The PDK used here is ASAP7 with modified .lib files: the timing, capacitance and power values were changed, while the .lef, .gds and wire RC files are unchanged. All results below are for the modified .lib, and differ from what the original PDK gives.

[src/rtl/id_ex_stage.sv]
// ID/EX pipeline register: captures decoded control, operands and register numbers,
// inserts a bubble on a load-use hazard and counts the bubbles it has inserted.
module id_ex_stage #(
    parameter int DW = 64,
    parameter int CW = 16
) (
    input  logic          clk,
    input  logic          reset_n,
    input  logic          stall_in,
    input  logic          id_ALUSrc,
    input  logic          id_RegWrite,
    input  logic          id_MemWrite,
    input  logic          id_flagSet,
    input  logic          id_read_en,
    input  logic          id_reg3loc,
    input  logic [1:0]    id_MemToReg,
    input  logic [2:0]    id_ALUOP,
    input  logic [DW-1:0] id_a,
    input  logic [DW-1:0] id_b,
    input  logic [DW-1:0] id_imm,
    input  logic [4:0]    id_rn,
    input  logic [4:0]    id_rm,
    input  logic [4:0]    id_rd,
    input  logic          id_uses_rm,
    output logic          ex_ALUSrc,
    output logic          ex_RegWrite,
    output logic          ex_MemWrite,
    output logic          ex_flagSet,
    output logic          ex_read_en,
    output logic          ex_reg3loc,
    output logic [1:0]    ex_MemToReg,
    output logic [2:0]    ex_ALUOP,
    output logic [DW-1:0] ex_a,
    output logic [DW-1:0] ex_b,
    output logic [DW-1:0] ex_imm,
    output logic [4:0]    ex_rn,
    output logic [4:0]    ex_rm,
    output logic [4:0]    ex_rd,
    output logic          ex_valid,
    output logic          hazard_stall,
    output logic [CW-1:0] bubble_count
);

    localparam logic [4:0] XZR = 5'd31;

    // A valid load in EX whose destination the ID instruction reads; XZR never conflicts.
    always_comb begin
        hazard_stall = ex_valid & ex_read_en & (ex_rd != XZR) &
                       ((ex_rd == id_rn) | (id_uses_rm & (ex_rd == id_rm)));
    end

    // NOTE: sequential state uses non-blocking assignments so every register samples
    // pre-edge values; a blocking '=' here would make hazard_stall see the new EX contents.
    always_ff @(posedge clk or negedge reset_n) begin
        if (!reset_n) begin
            ex_ALUSrc    <= 1'b0;
            ex_RegWrite  <= 1'b0;
            ex_MemWrite  <= 1'b0;
            ex_flagSet   <= 1'b0;
            ex_read_en   <= 1'b0;
            ex_reg3loc   <= 1'b0;
            ex_MemToReg  <= 2'b0;
            ex_ALUOP     <= 3'b0;
            ex_a         <= '0;
            ex_b         <= '0;
            ex_imm       <= '0;
            ex_rn        <= 5'd0;
            ex_rm        <= 5'd0;
            ex_rd        <= 5'd0;
            ex_valid     <= 1'b0;
            bubble_count <= '0;
        end else if (stall_in) begin
            // Global hold: nothing changes, including the bubble counter.
        end else if (hazard_stall) begin
            ex_ALUSrc    <= 1'b0;
            ex_RegWrite  <= 1'b0;
            ex_MemWrite  <= 1'b0;
            ex_flagSet   <= 1'b0;
            ex_read_en   <= 1'b0;
            ex_reg3loc   <= 1'b0;
            ex_MemToReg  <= 2'b0;
            ex_ALUOP     <= 3'b0;
            ex_a         <= '0;
            ex_b         <= '0;
            ex_imm       <= '0;
            ex_rn        <= XZR;
            ex_rm        <= XZR;
            ex_rd        <= XZR;
            ex_valid     <= 1'b0;
            if (bubble_count != '1)
                bubble_count <= bubble_count + 1'b1;
        end else begin
            ex_ALUSrc    <= id_ALUSrc;
            ex_RegWrite  <= id_RegWrite;
            ex_MemWrite  <= id_MemWrite;
            ex_flagSet   <= id_flagSet;
            ex_read_en   <= id_read_en;
            ex_reg3loc   <= id_reg3loc;
            ex_MemToReg  <= id_MemToReg;
            ex_ALUOP     <= id_ALUOP;
            ex_a         <= id_a;
            ex_b         <= id_b;
            ex_imm       <= id_imm;
            ex_rn        <= id_rn;
            ex_rm        <= id_rm;
            ex_rd        <= id_rd;
            ex_valid     <= 1'b1;
        end
    end

endmodule

[config.mk]
export PLATFORM = asap7
export DESIGN_NAME = id_ex_stage
export DESIGN_NICKNAME = d
export VERILOG_FILES = /design/src/rtl/id_ex_stage.sv
export SDC_FILE = /design/constraint.sdc
export NUM_CORES = 1
export LEC_CHECK = 0
export ABC_AREA = 1
export ABC_CLOCK_PERIOD_IN_PS = 200
export BC_NLDM_LIB_FILES = /design/modified/asap7sc7p5t_AO_RVT_FF_nldm_211120.lib /design/modified/asap7sc7p5t_INVBUF_RVT_FF_nldm_220122.lib /design/modified/asap7sc7p5t_OA_RVT_FF_nldm_211120.lib /design/modified/asap7sc7p5t_SIMPLE_RVT_FF_nldm_211120.lib /design/modified/asap7sc7p5t_SEQ_RVT_FF_nldm_220123.lib
export BUFFER_PORTS_ARGS = -buffer_cell BUFx2_ASAP7_75t_R
export CAP_MARGIN = 15
export CORE_MARGIN = 1.5
export CORE_UTILIZATION = 40
export CORNER = BC
export CTS_CLUSTER_SIZE = 8
export DETAILED_ROUTE_END_ITERATION = 8
export PLACE_DENSITY_LB_ADDON = 0.3
export SKIP_CTS_REPAIR_TIMING = 1
export SLEW_MARGIN = 25
export SYNTH_ARGS = -nofsm -noshare
export SYNTH_HDL_FRONTEND = slang
export SYNTH_SLANG_ARGS = --single-unit
[constraint.sdc]
# times in ps, capacitances in fF
create_clock -name clk -period 200 [get_ports clk]
set_clock_uncertainty 10 [all_clocks]
set_input_delay 30 -clock clk [delete_from_list [all_inputs] [get_ports clk]]
set_output_delay 30 -clock clk [all_outputs]
set_load 2 [all_outputs]
[asap7_excerpts/config.mk]
# Some lines of asap7/config.mk
# The design's config.mk overrides what is set with ?=.
export DONT_USE_CELLS          = *x1p*_ASAP7* *xp*_ASAP7*
export DONT_USE_CELLS          += SDF* ICG*
export IO_PLACER_H             ?= M4
export IO_PLACER_V             ?= M5
export PLACE_DENSITY ?= 0.60
export MIN_ROUTING_LAYER       ?= M2
export MIN_CLK_ROUTING_LAYER   ?= M4
export MAX_ROUTING_LAYER       ?= M7
[asap7_excerpts/tech.lef]
# Some lines of asap7/lef/asap7_tech_1x_201209.lef
LAYER M1
  TYPE ROUTING ;
  DIRECTION VERTICAL ;
  PITCH 0.036 ;
  WIDTH 0.018 ;
END M1
LAYER M2
  TYPE ROUTING ;
  DIRECTION HORIZONTAL ;
  WIDTH 0.018 ;
  PITCH 0.045 0.036 ;
END M2
LAYER M3
  TYPE ROUTING ;
  DIRECTION VERTICAL ;
  PITCH 0.036 ;
  WIDTH 0.018 ;
END M3
LAYER M4
  TYPE ROUTING ;
  DIRECTION HORIZONTAL ;
  PITCH 0.048 ;
  WIDTH 0.024 ;
END M4
LAYER M5
  TYPE ROUTING ;
  DIRECTION VERTICAL ;
  PITCH 0.048 ;
  WIDTH 0.024 ;
END M5
LAYER M6
  TYPE ROUTING ;
  DIRECTION HORIZONTAL ;
  PITCH 0.064 ;
  WIDTH 0.032 ;
END M6
LAYER M7
  TYPE ROUTING ;
  DIRECTION VERTICAL ;
  PITCH 0.064 ;
  WIDTH 0.032 ;
  TYPE ROUTING ;
  DIRECTION VERTICAL ;
END M7
# Some lines of asap7/lef/asap7sc7p5t_28_R_1x_220121a.lef
SITE asap7sc7p5t
  CLASS CORE ;
  SIZE 0.054 BY 0.270 ;
END asap7sc7p5t
[asap7_excerpts/setRC.tcl]
# Some lines of asap7/setRC.tcl
# Resistance in kohm and capacitance in fF, per um of wire. Final timing uses extracted values instead.
set_layer_rc -layer M2 -resistance 4.62311E-02 -capacitance 1.84542E-01
set_layer_rc -layer M3 -resistance 3.63251E-02 -capacitance 1.53955E-01
set_layer_rc -layer M4 -resistance 2.03083E-02 -capacitance 1.89434E-01
set_layer_rc -layer M5 -resistance 1.93005E-02 -capacitance 1.71593E-01
set_layer_rc -layer M6 -resistance 1.18619E-02 -capacitance 1.76146E-01
set_layer_rc -layer M7 -resistance 1.25311E-02 -capacitance 1.47030E-01
set_wire_rc -signal -resistance 3.23151E-02 -capacitance 1.73323E-01
set_wire_rc -clock -resistance 5.13971E-02 -capacitance 1.44549E-01
[asap7_excerpts/modified/cells.lib]
/* Modified .lib (not the original ASAP7 values) */
/* Excerpt of the modified library that the flow read. Cells: for some kinds of gate, the type with
   the most instances after synthesis. It also covers part of the worst setup path after layout.
   Some of that path's arcs have their delay table, with only the index points near the path's slews
   and loads. Where several tables fit an arc's edges, the slowest sets its delay; tables that set
   no delay on this path are left out. The other tables are samples, cut to their first index
   points. Units and nominal conditions, the same in each file, are given once. Other cells,
   attributes and tables are omitted. */
/* /design/modified/asap7sc7p5t_INVBUF_RVT_FF_nldm_220122.lib (modified) */
library (asap7sc7p5t_INVBUF_RVT_FF_nldm_211120) {
  delay_model : table_lookup;
  capacitive_load_unit (1,ff);
  leakage_power_unit : "1pW";
  time_unit : "1ps";
  voltage_unit : "1V";
  input_threshold_pct_fall : 50;
  input_threshold_pct_rise : 50;
  nom_voltage : 0.77;
  output_threshold_pct_fall : 50;
  output_threshold_pct_rise : 50;
  slew_lower_threshold_pct_fall : 10;
  slew_lower_threshold_pct_rise : 10;
  slew_upper_threshold_pct_fall : 90;
  slew_upper_threshold_pct_rise : 90;
  lu_table_template (delay_template_7x7_x1) {
    variable_1 : input_net_transition;
    variable_2 : total_output_net_capacitance;
  }
  cell (BUFx2_ASAP7_75t_R) {
    area : 0.0729;
    leakage_power () {
      value : 68.7131;
    }
    pin (Y) {
      direction : output;
      function : "A";
      timing () {
        related_pin : "A";
        timing_sense : positive_unate;
        timing_type : combinational;
        cell_rise (delay_template_7x7_x1) {
          index_1 ("5, 10, 20");
          index_2 ("2.88, 5.76, 11.52");
          values ( \
            "9.69331, 12.318, 17.2844", \
            "10.6764, 13.3027, 18.2682", \
            "12.4161, 15.0358, 20.0006" \
          );
        }
      }
    }
    pin (A) {
      direction : input;
      capacitance : 0.484715;
    }
  }
  cell (INVx1_ASAP7_75t_R) {
    area : 0.04374;
    leakage_power () {
      value : 11.7418;
    }
    pin (Y) {
      direction : output;
      function : "!A";
      timing () {
        related_pin : "A";
        timing_sense : negative_unate;
        timing_type : combinational;
        cell_rise (delay_template_7x7_x1) {
          index_1 ("5, 10");
          index_2 ("0.72, 1.44, 2.88");
          values ( \
            "5.35398, 7.38976, 11.3761", \
            "6.87759, 9.12331, 13.0917" \
          );
        }
      }
    }
    pin (A) {
      direction : input;
      capacitance : 0.526461;
    }
  }
}
/* /design/modified/asap7sc7p5t_OA_RVT_FF_nldm_211120.lib (modified) */
library (asap7sc7p5t_OA_RVT_FF_nldm_211120) {
  lu_table_template (delay_template_7x7_x1) {
    variable_1 : input_net_transition;
    variable_2 : total_output_net_capacitance;
  }
  power_lut_template (power_template_7x7_x1) {
    variable_1 : input_transition_time;
    variable_2 : total_output_net_capacitance;
  }
  cell (OAI21x1_ASAP7_75t_R) {
    area : 0.11664;
    leakage_power () {
      value : 67.7652;
    }
    pin (Y) {
      direction : output;
      function : "(!A1 * !A2) + (!B)";
      timing () {
        related_pin : "A1";
        timing_sense : negative_unate;
        timing_type : combinational;
        cell_rise (delay_template_7x7_x1) {
          index_1 ("5, 10, 20");
          index_2 ("0.72, 1.44");
          values ( \
            "8.0053, 10.017", \
            "9.586, 11.5662", \
            "12.224, 14.6732" \
          );
        }
      }
      internal_power () {
        related_pin : "B";
        when : "(!A1 * A2)";
        rise_power (power_template_7x7_x1) {
          index_1 ("5, 10, 20");
          index_2 ("0.72, 1.44, 2.88");
          values ( \
            "0.304865, 0.31076, 0.318959", \
            "0.297803, 0.30136, 0.308876", \
            "0.297887, 0.300587, 0.303399" \
          );
        }
      }
    }
    pin (A1) {
      direction : input;
      capacitance : 1.0905;
    }
    pin (A2) {
      direction : input;
      capacitance : 0.94945;
    }
    pin (B) {
      direction : input;
      capacitance : 1.21342;
    }
  }
}
/* /design/modified/asap7sc7p5t_SIMPLE_RVT_FF_nldm_211120.lib (modified) */
library (asap7sc7p5t_SIMPLE_RVT_FF_nldm_250407) {
  lu_table_template (delay_template_7x7) {
    variable_1 : input_net_transition;
    variable_2 : total_output_net_capacitance;
  }
  power_lut_template (power_template_7x7) {
    variable_1 : input_transition_time;
    variable_2 : total_output_net_capacitance;
  }
  cell (AND2x2_ASAP7_75t_R) {
    area : 0.08748;
    cell_leakage_power : 60.3171;
    leakage_power () {
      value : 60.3171;
    }
    pin (Y) {
      direction : output;
      function : "(A * B)";
      timing () {
        related_pin : "A";
        timing_sense : positive_unate;
        timing_type : combinational;
        cell_rise (delay_template_7x7) {
          index_1 ("5, 10");
          index_2 ("1.44, 2.88");
          values ( \
            "8.06289, 9.4435", \
            "8.60107, 9.98036" \
          );
        }
      }
    }
    pin (A) {
      direction : input;
      capacitance : 0.548561;
    }
    pin (B) {
      direction : input;
      capacitance : 0.559701;
    }
  }
  cell (NAND2x1_ASAP7_75t_R) {
    area : 0.08748;
    cell_leakage_power : 46.7346;
    leakage_power () {
      value : 46.7346;
    }
    pin (Y) {
      direction : output;
      function : "(!A) + (!B)";
      timing () {
        related_pin : "A";
        timing_sense : negative_unate;
        timing_type : combinational;
        cell_rise (delay_template_7x7) {
          index_1 ("5, 10");
          index_2 ("2.88, 5.76, 11.52");
          values ( \
            "8.87204, 13.8418, 23.7128", \
            "9.96242, 14.9505, 24.8334" \
          );
        }
      }
      internal_power () {
        related_pin : "B";
        rise_power (power_template_7x7) {
          index_1 ("5, 10");
          index_2 ("0.72, 1.44, 2.88");
          values ( \
            "0.264172, 0.288825, 0.311383", \
            "0.24094, 0.26233, 0.287209" \
          );
        }
      }
    }
    pin (A) {
      direction : input;
      capacitance : 0.841604;
    }
    pin (B) {
      direction : input;
      capacitance : 0.842829;
    }
  }
  cell (NOR2x1_ASAP7_75t_R) {
    area : 0.08748;
    cell_leakage_power : 21.5603;
    leakage_power () {
      value : 21.5603;
    }
    pin (Y) {
      direction : output;
      function : "(!A * !B)";
      timing () {
        related_pin : "A";
        timing_sense : negative_unate;
        timing_type : combinational;
        cell_rise (delay_template_7x7) {
          index_1 ("5, 10");
          index_2 ("0.72, 1.44, 2.88");
          values ( \
            "4.11866, 5.26536, 7.50816", \
            "4.85846, 6.04176, 8.29578" \
          );
        }
      }
    }
    pin (A) {
      direction : input;
      capacitance : 0.882446;
    }
    pin (B) {
      direction : input;
      capacitance : 0.894394;
    }
  }
  cell (TIEHIx1_ASAP7_75t_R) {
    area : 0.04374;
    cell_leakage_power : 0.579447;
    leakage_power () {
      value : 0.579447;
    }
    pin (H) {
      direction : output;
      function : "1";
    }
  }
  cell (XNOR2x2_ASAP7_75t_R) {
    area : 0.16038;
    pin (Y) {
      direction : output;
      function : "(A * B) + (!A * !B)";
      timing () {
        related_pin : "A";
        timing_sense : negative_unate;
        timing_type : combinational;
        when : "!B";
        cell_fall (delay_template_7x7) {
          index_1 ("20, 40");
          index_2 ("1.44, 2.88, 5.76");
          values ( \
            "16.093, 17.5553, 19.976", \
            "17.9405, 19.403, 21.8193" \
          );
        }
      }
    }
    pin (A) {
      direction : input;
      capacitance : 0.735923;
    }
    pin (B) {
      direction : input;
      capacitance : 0.689751;
    }
  }
  cell (XOR2x2_ASAP7_75t_R) {
    area : 0.16038;
    cell_leakage_power : 59.9336;
    leakage_power () {
      value : 59.9336;
    }
    pin (Y) {
      direction : output;
      function : "(A * !B) + (!A * B)";
    }
    pin (A) {
      direction : input;
      capacitance : 0.677162;
    }
    pin (B) {
      direction : input;
      capacitance : 0.735583;
    }
  }
}
/* /design/modified/asap7sc7p5t_SEQ_RVT_FF_nldm_220123.lib (modified) */
library (asap7sc7p5t_SEQ_RVT_FF_nldm_220123) {
  lu_table_template (delay_template_7x7) {
    variable_1 : input_net_transition;
    variable_2 : total_output_net_capacitance;
  }
  power_lut_template (passive_power_template_7x1) {
    variable_1 : input_transition_time;
  }
  cell (DFFASRHQNx1_ASAP7_75t_R) {
    area : 0.37908;
    leakage_power () {
      value : 68.6416;
    }
    pin (QN) {
      direction : output;
      function : "IQN";
      timing () {
        related_pin : "CLK";
        timing_sense : non_unate;
        timing_type : rising_edge;
        cell_rise (delay_template_7x7) {
          index_1 ("5, 10");
          index_2 ("2.88, 5.76");
          values ( \
            "43.5271, 52.6244", \
            "44.9634, 54.0588" \
          );
        }
      }
    }
    pin (CLK) {
      direction : input;
      capacitance : 0.382396;
      internal_power () {
        when : "(!D * !RESETN * !SETN * !QN)";
        rise_power (passive_power_template_7x1) {
          index_1 ("5, 10");
          values ( \
            "0.30105, 0.296694" \
          );
        }
      }
    }
    pin (D) {
      direction : input;
      capacitance : 0.473806;
    }
    pin (RESETN) {
      direction : input;
      capacitance : 0.610211;
    }
    pin (SETN) {
      direction : input;
      capacitance : 0.88499;
    }
    ff (IQN,IQNN) {
      clear : "!SETN";
      clocked_on : "CLK";
      next_state : "!D";
      preset : "!RESETN";
    }
  }
}
Results with the modified .lib:
# The excerpt's cells in the synthesized netlist
# cell n total_area_um2
set synth_cell_usage {}
lappend synth_cell_usage {INVx1 443 19.377}
lappend synth_cell_usage {DFFASRHQNx1 235 89.084}
lappend synth_cell_usage {NAND2x1 234 20.470}
lappend synth_cell_usage {OAI21x1 204 23.795}
lappend synth_cell_usage {NOR2x1 67 5.861}
lappend synth_cell_usage {BUFx2 25 1.822}
lappend synth_cell_usage {XOR2x2 16 2.566}
lappend synth_cell_usage {AND2x2 15 1.312}
lappend synth_cell_usage {XNOR2x2 9 1.443}
lappend synth_cell_usage {TIEHIx1 1 0.044}
lappend synth_cell_usage {{other types (10)} 61 11.533}
lappend synth_cell_usage {total 1310 177.307}

# Cell delays on the worst setup path of the routed design
# Extracted parasitics: loads include the wires, and delays are computed at the effective capacitance, not at the whole load.
dict set report layout_path_start {
  kind {reg-to-output}
  launch_clk_at_ps 41.1
}
# cell pins edge_in_out wire_delay_in_ps input_transition_ps fanout load_fF arc_delay_ps out_arrival_ps
set layout_path_arcs {}
lappend layout_path_arcs {DFFASRHQNx1 {CLK to QN} {rise to rise} 0.0 5.9 5 3.73 46.4 87.5}
lappend layout_path_arcs {XNOR2x2 {A to Y} {rise to fall} 0.1 31.0 2 1.52 17.2 104.8}
lappend layout_path_arcs {INVx1 {A to Y} {fall to rise} 0.1 5.2 1 1.30 7.0 111.9}
lappend layout_path_arcs {NAND3x1 {C to Y} {rise to fall} 0.2 10.1 1 0.92 5.2 117.2}
lappend layout_path_arcs {NAND2x1 {A to Y} {fall to rise} 0.1 6.2 2 4.12 11.1 128.5}
lappend layout_path_arcs {NAND2x2 {B to Y} {rise to fall} 0.3 19.5 2 2.44 6.0 134.7}
lappend layout_path_arcs {INVx1 {A to Y} {fall to rise} 0.1 7.7 1 0.54 5.6 140.5}
lappend layout_path_arcs {BUFx2 {A to Y} {rise to rise} 0.0 6.1 1 2.96 9.7 150.2}
dict set report layout_capture {
  arrival_ps 151.0
  required_time_ps 160.0
  setup_slack_ps 9.0
}

Results with the modified .lib:
==> impl_metrics.json <==
{
  "min_period_over_period": 0.955,
  "critPathMaxStageDelay_ps": 46,
  "clock.fmax_ghz": 5.24,
  "synth_seq_area_share": 0.502,
  "die_area_um2": 579,
  "startpoint_type": "flop",
  "synth_area_um2": 177,
  "cap_violations": 0,
  "drtIter0Drc": 180,
  "first_pass_iters": 4,
  "wire_per_inst_um": 1.93,
  "h-tree-depth": 2,
  "area_growth_pct": 46.2,
  "cp_common_cell": "INVx1",
  "cts_tree": "done",
  "detail-route-antenna-nets": 0,
  "dieHeight_um": 24.1,
  "grt-ovfl-total": 0,
  "synth_comb_area_leader": "simple AND/OR/NAND/NOR gates",
  "grt_usage": 0.0927,
  "syn_inst": 1310,
  "cp.required_ps": 160,
  "worstMarginPinSlew_ps": 105,
  "ys_warn_count": 1,
  "critPathMaxFanout": 5,
  "synth-compound-area-share": 0.134,
  "wl_mm": 5.06,
  "ys_types": 20,
  "worstPathArrival_ps": 151,
  "initial_core_util": 0.406,
  "crit_chain": "XNOR2x2 -> INVx1 -> NAND3x1 -> NAND2x1 -> NAND2x2 -> INVx1 -> BUFx2",
  "m3_usage": 0.160,
  "die_x_um": 24.1,
  "fin_crit_ps": 191,
  "finalMaxSlewViolations": 0,
  "slew-limit-headroom": 0.673,
  "synth_top_flop_cell": "DFFASRHQNx1",
  "status": "finished, violations left",
  "grt_pass1_vias": 12100,
  "ys_ff_latch": 235,
  "grt_use_m2": 0.200,
  "coreArea_um2": 437,
  "clkLatencyLatePin_ps": 42,
  "rsz0062_at_grt": "no",
  "fin_util": 0.594,
  "root_buffer": "BUFx4",
  "hold_viol": 75,
  "routed-wl-m3_mm": 2.32,
  "cts_buffer_depth": 3,
  "synth_fa_ha_area_frac": 0,
  "power_density_nw_per_um2": 17400,
  "cts-buffers-inserted": 35,
  "grt_pass1_wl_mm": 6.88,
  "cp.buffers_inverters": 3,
  "num_antenna_cells": 0,
  "clock_sinks": 235,
  "whs_ps": -13.9,
  "place.gp.congestion": 0.564,
  "violations": "negative hold slack",
  "busiest_layer": "M2",
  "clkSlewWorstSetupHoldPaths_ps": 6,
  "wl_m4_um": 798,
  "portBuffers": 457,
  "vias": 15000,
  "wl_m2_mm": 1.67,
  "vias_per_cell": 5.72,
  "nNetsFinal": 2687,
  "critical_path_class": "flop to output pin",
  "gr-usage-m4": 0.0701,
  "async_flop_share": 1.00,
  "peakVddDrop_mv": 6.85,
  "endpoint_kind": "output pin",
  "hp-class": "primary input to flop",
  "crit_family": "flip-flops",
  "hpwlAfterDp_mm": 3.59,
  "critPathSlowestCell": "DFFASRHQNx1",
  "grt_max_degree": 61,
  "power.leakage_nw": 73.2,
  "synthXorXnorAreaFrac": 0.0226,
  "ioPinCount": 458,
  "fp-row-count": 77,
  "drive_gt1_frac": 0.415,
  "setup_viol": 0,
  "avgSynthCellArea_um2": 0.135,
  "drc": 0,
  "tns_ps": 0,
  "synthSimpleGateAreaFrac": 0.185
}
==> where the power goes <==
| group | internal (mW) | switching [mW] |
|---|---|---|
| logic | 0.733 | 0.706 |
| registers | 1.47 | 0.0731 |
| clock network | 1.00 | 0.532 |
| total | 3.21 | 1.31 |
==> synthesized netlist by cell type, types with 9 or more instances <==
cell type | number | area (µm²)
XOR2x2 | 16 | 2.57
BUFx12f | 22 | 5.77
AND2x2 | 15 | 1.31
NAND3x1 | 12 | 1.92
BUFx2 | 25 | 1.82
OAI21x1 | 204 | 23.8
DFFASRHQNx1 | 235 | 89.1
NAND2x1 | 234 | 20.5
NOR2x1 | 67 | 5.86
NOR3x1 | 13 | 2.08
INVx1 | 443 | 19.4
XNOR2x2 | 9 | 1.44
==> kinds of logic after synthesis <==
logic type	after synthesis
flops	235
buf+inv	497
compound gates	204
simple gates	348
xor+xnor	25
other cells	1
==> stage by stage <==
stage	setup slack, ps	area [µm²]	std cells	hold WS (ps)	total power, mW
final	9.02	259	2622	-13.9	4.52
after global routing	0.665	259	2622	-16.9	4.67
after CTS	-1.27	227	2179	-21.1	4.29
after detailed placement	22.7	221	2139	24.4	2.75
after global placement	25.8	221	2139	24.2	2.74
after floorplan	41.6	188	1544	4.11	2.31
==> placed cells by master (no fill, tap or decap), drive strengths merged <==
cell type,count
DFFASRHQN,235
XOR2,16
XNOR2,9
INV,449
BUF,972
NAND3,13
NOR2,69
AND3,1
NOR3,13
TIEHI,235
NAND2,237
OAI21,204
AND2,15
==> path summary, 6_finish.rpt <==
path	startpoint	endpoint	slack [ps]	cells past startpoint
max	ex_rd[4]$_DFFE_PN0N_	hazard_stall	9	7
max in group asynchronous	reset_n	ex_imm[53]$_DFFE_PN0N_	148	4
min in group asynchronous	reset_n	ex_a[16]$_DFFE_PN0N_	7	4
min reg2reg	ex_rm[0]$_DFFE_PN0N_	ex_rm[0]$_DFFE_PN0N_	28	2
min	id_imm[63]	ex_imm[63]$_DFFE_PN0N_	-14	3
max reg2reg	ex_rd[4]$_DFFE_PN0N_	ex_rn[0]$_DFFE_PN0N_	18	11
==> final cells by class <==
type / instances / area, µm²
Tap cell: 154 / 4.49
Fill cell: 2105 / 177
Timing Repair Buffer: 933 / 68.9
Clock inverter: 1 / 0.0729
Clock buffer: 39 / 6.15
Multi-Input combinational cell: 577 / 60.6
Inverter: 448 / 19.7
Sequential cell: 235 / 89.1
Tie cell: 235 / 10.3
==> tightest hold or removal path: cells and delay by family <==
kind	cells	cell delay (ps)
buf+inv	2	12
compound gates	1	6
==> registers in the layout, summed over array words and instances (netlist names) <==
register	cells
ex_reg3loc	1
ex_imm	64
bubble_count	16
ex_rd	5
ex_a	64
ex_MemWrite	1
ex_flagSet	1
ex_valid	1
ex_MemToReg	2
ex_rn	5
ex_ALUOP	3
ex_rm	5
ex_b	64
ex_RegWrite	1
ex_ALUSrc	1
ex_read_en	1
==> routing by layer <==
layer / share of wire / vias to the layer above
M1: - / 5738
M2: 0.33 / 7880
M3: 0.46 / 1112
M4: 0.16 / 264
M5: 0.054 / 2
M6: 0 / 0
M7: 0 / -
(Power assumes the default switching activity.)
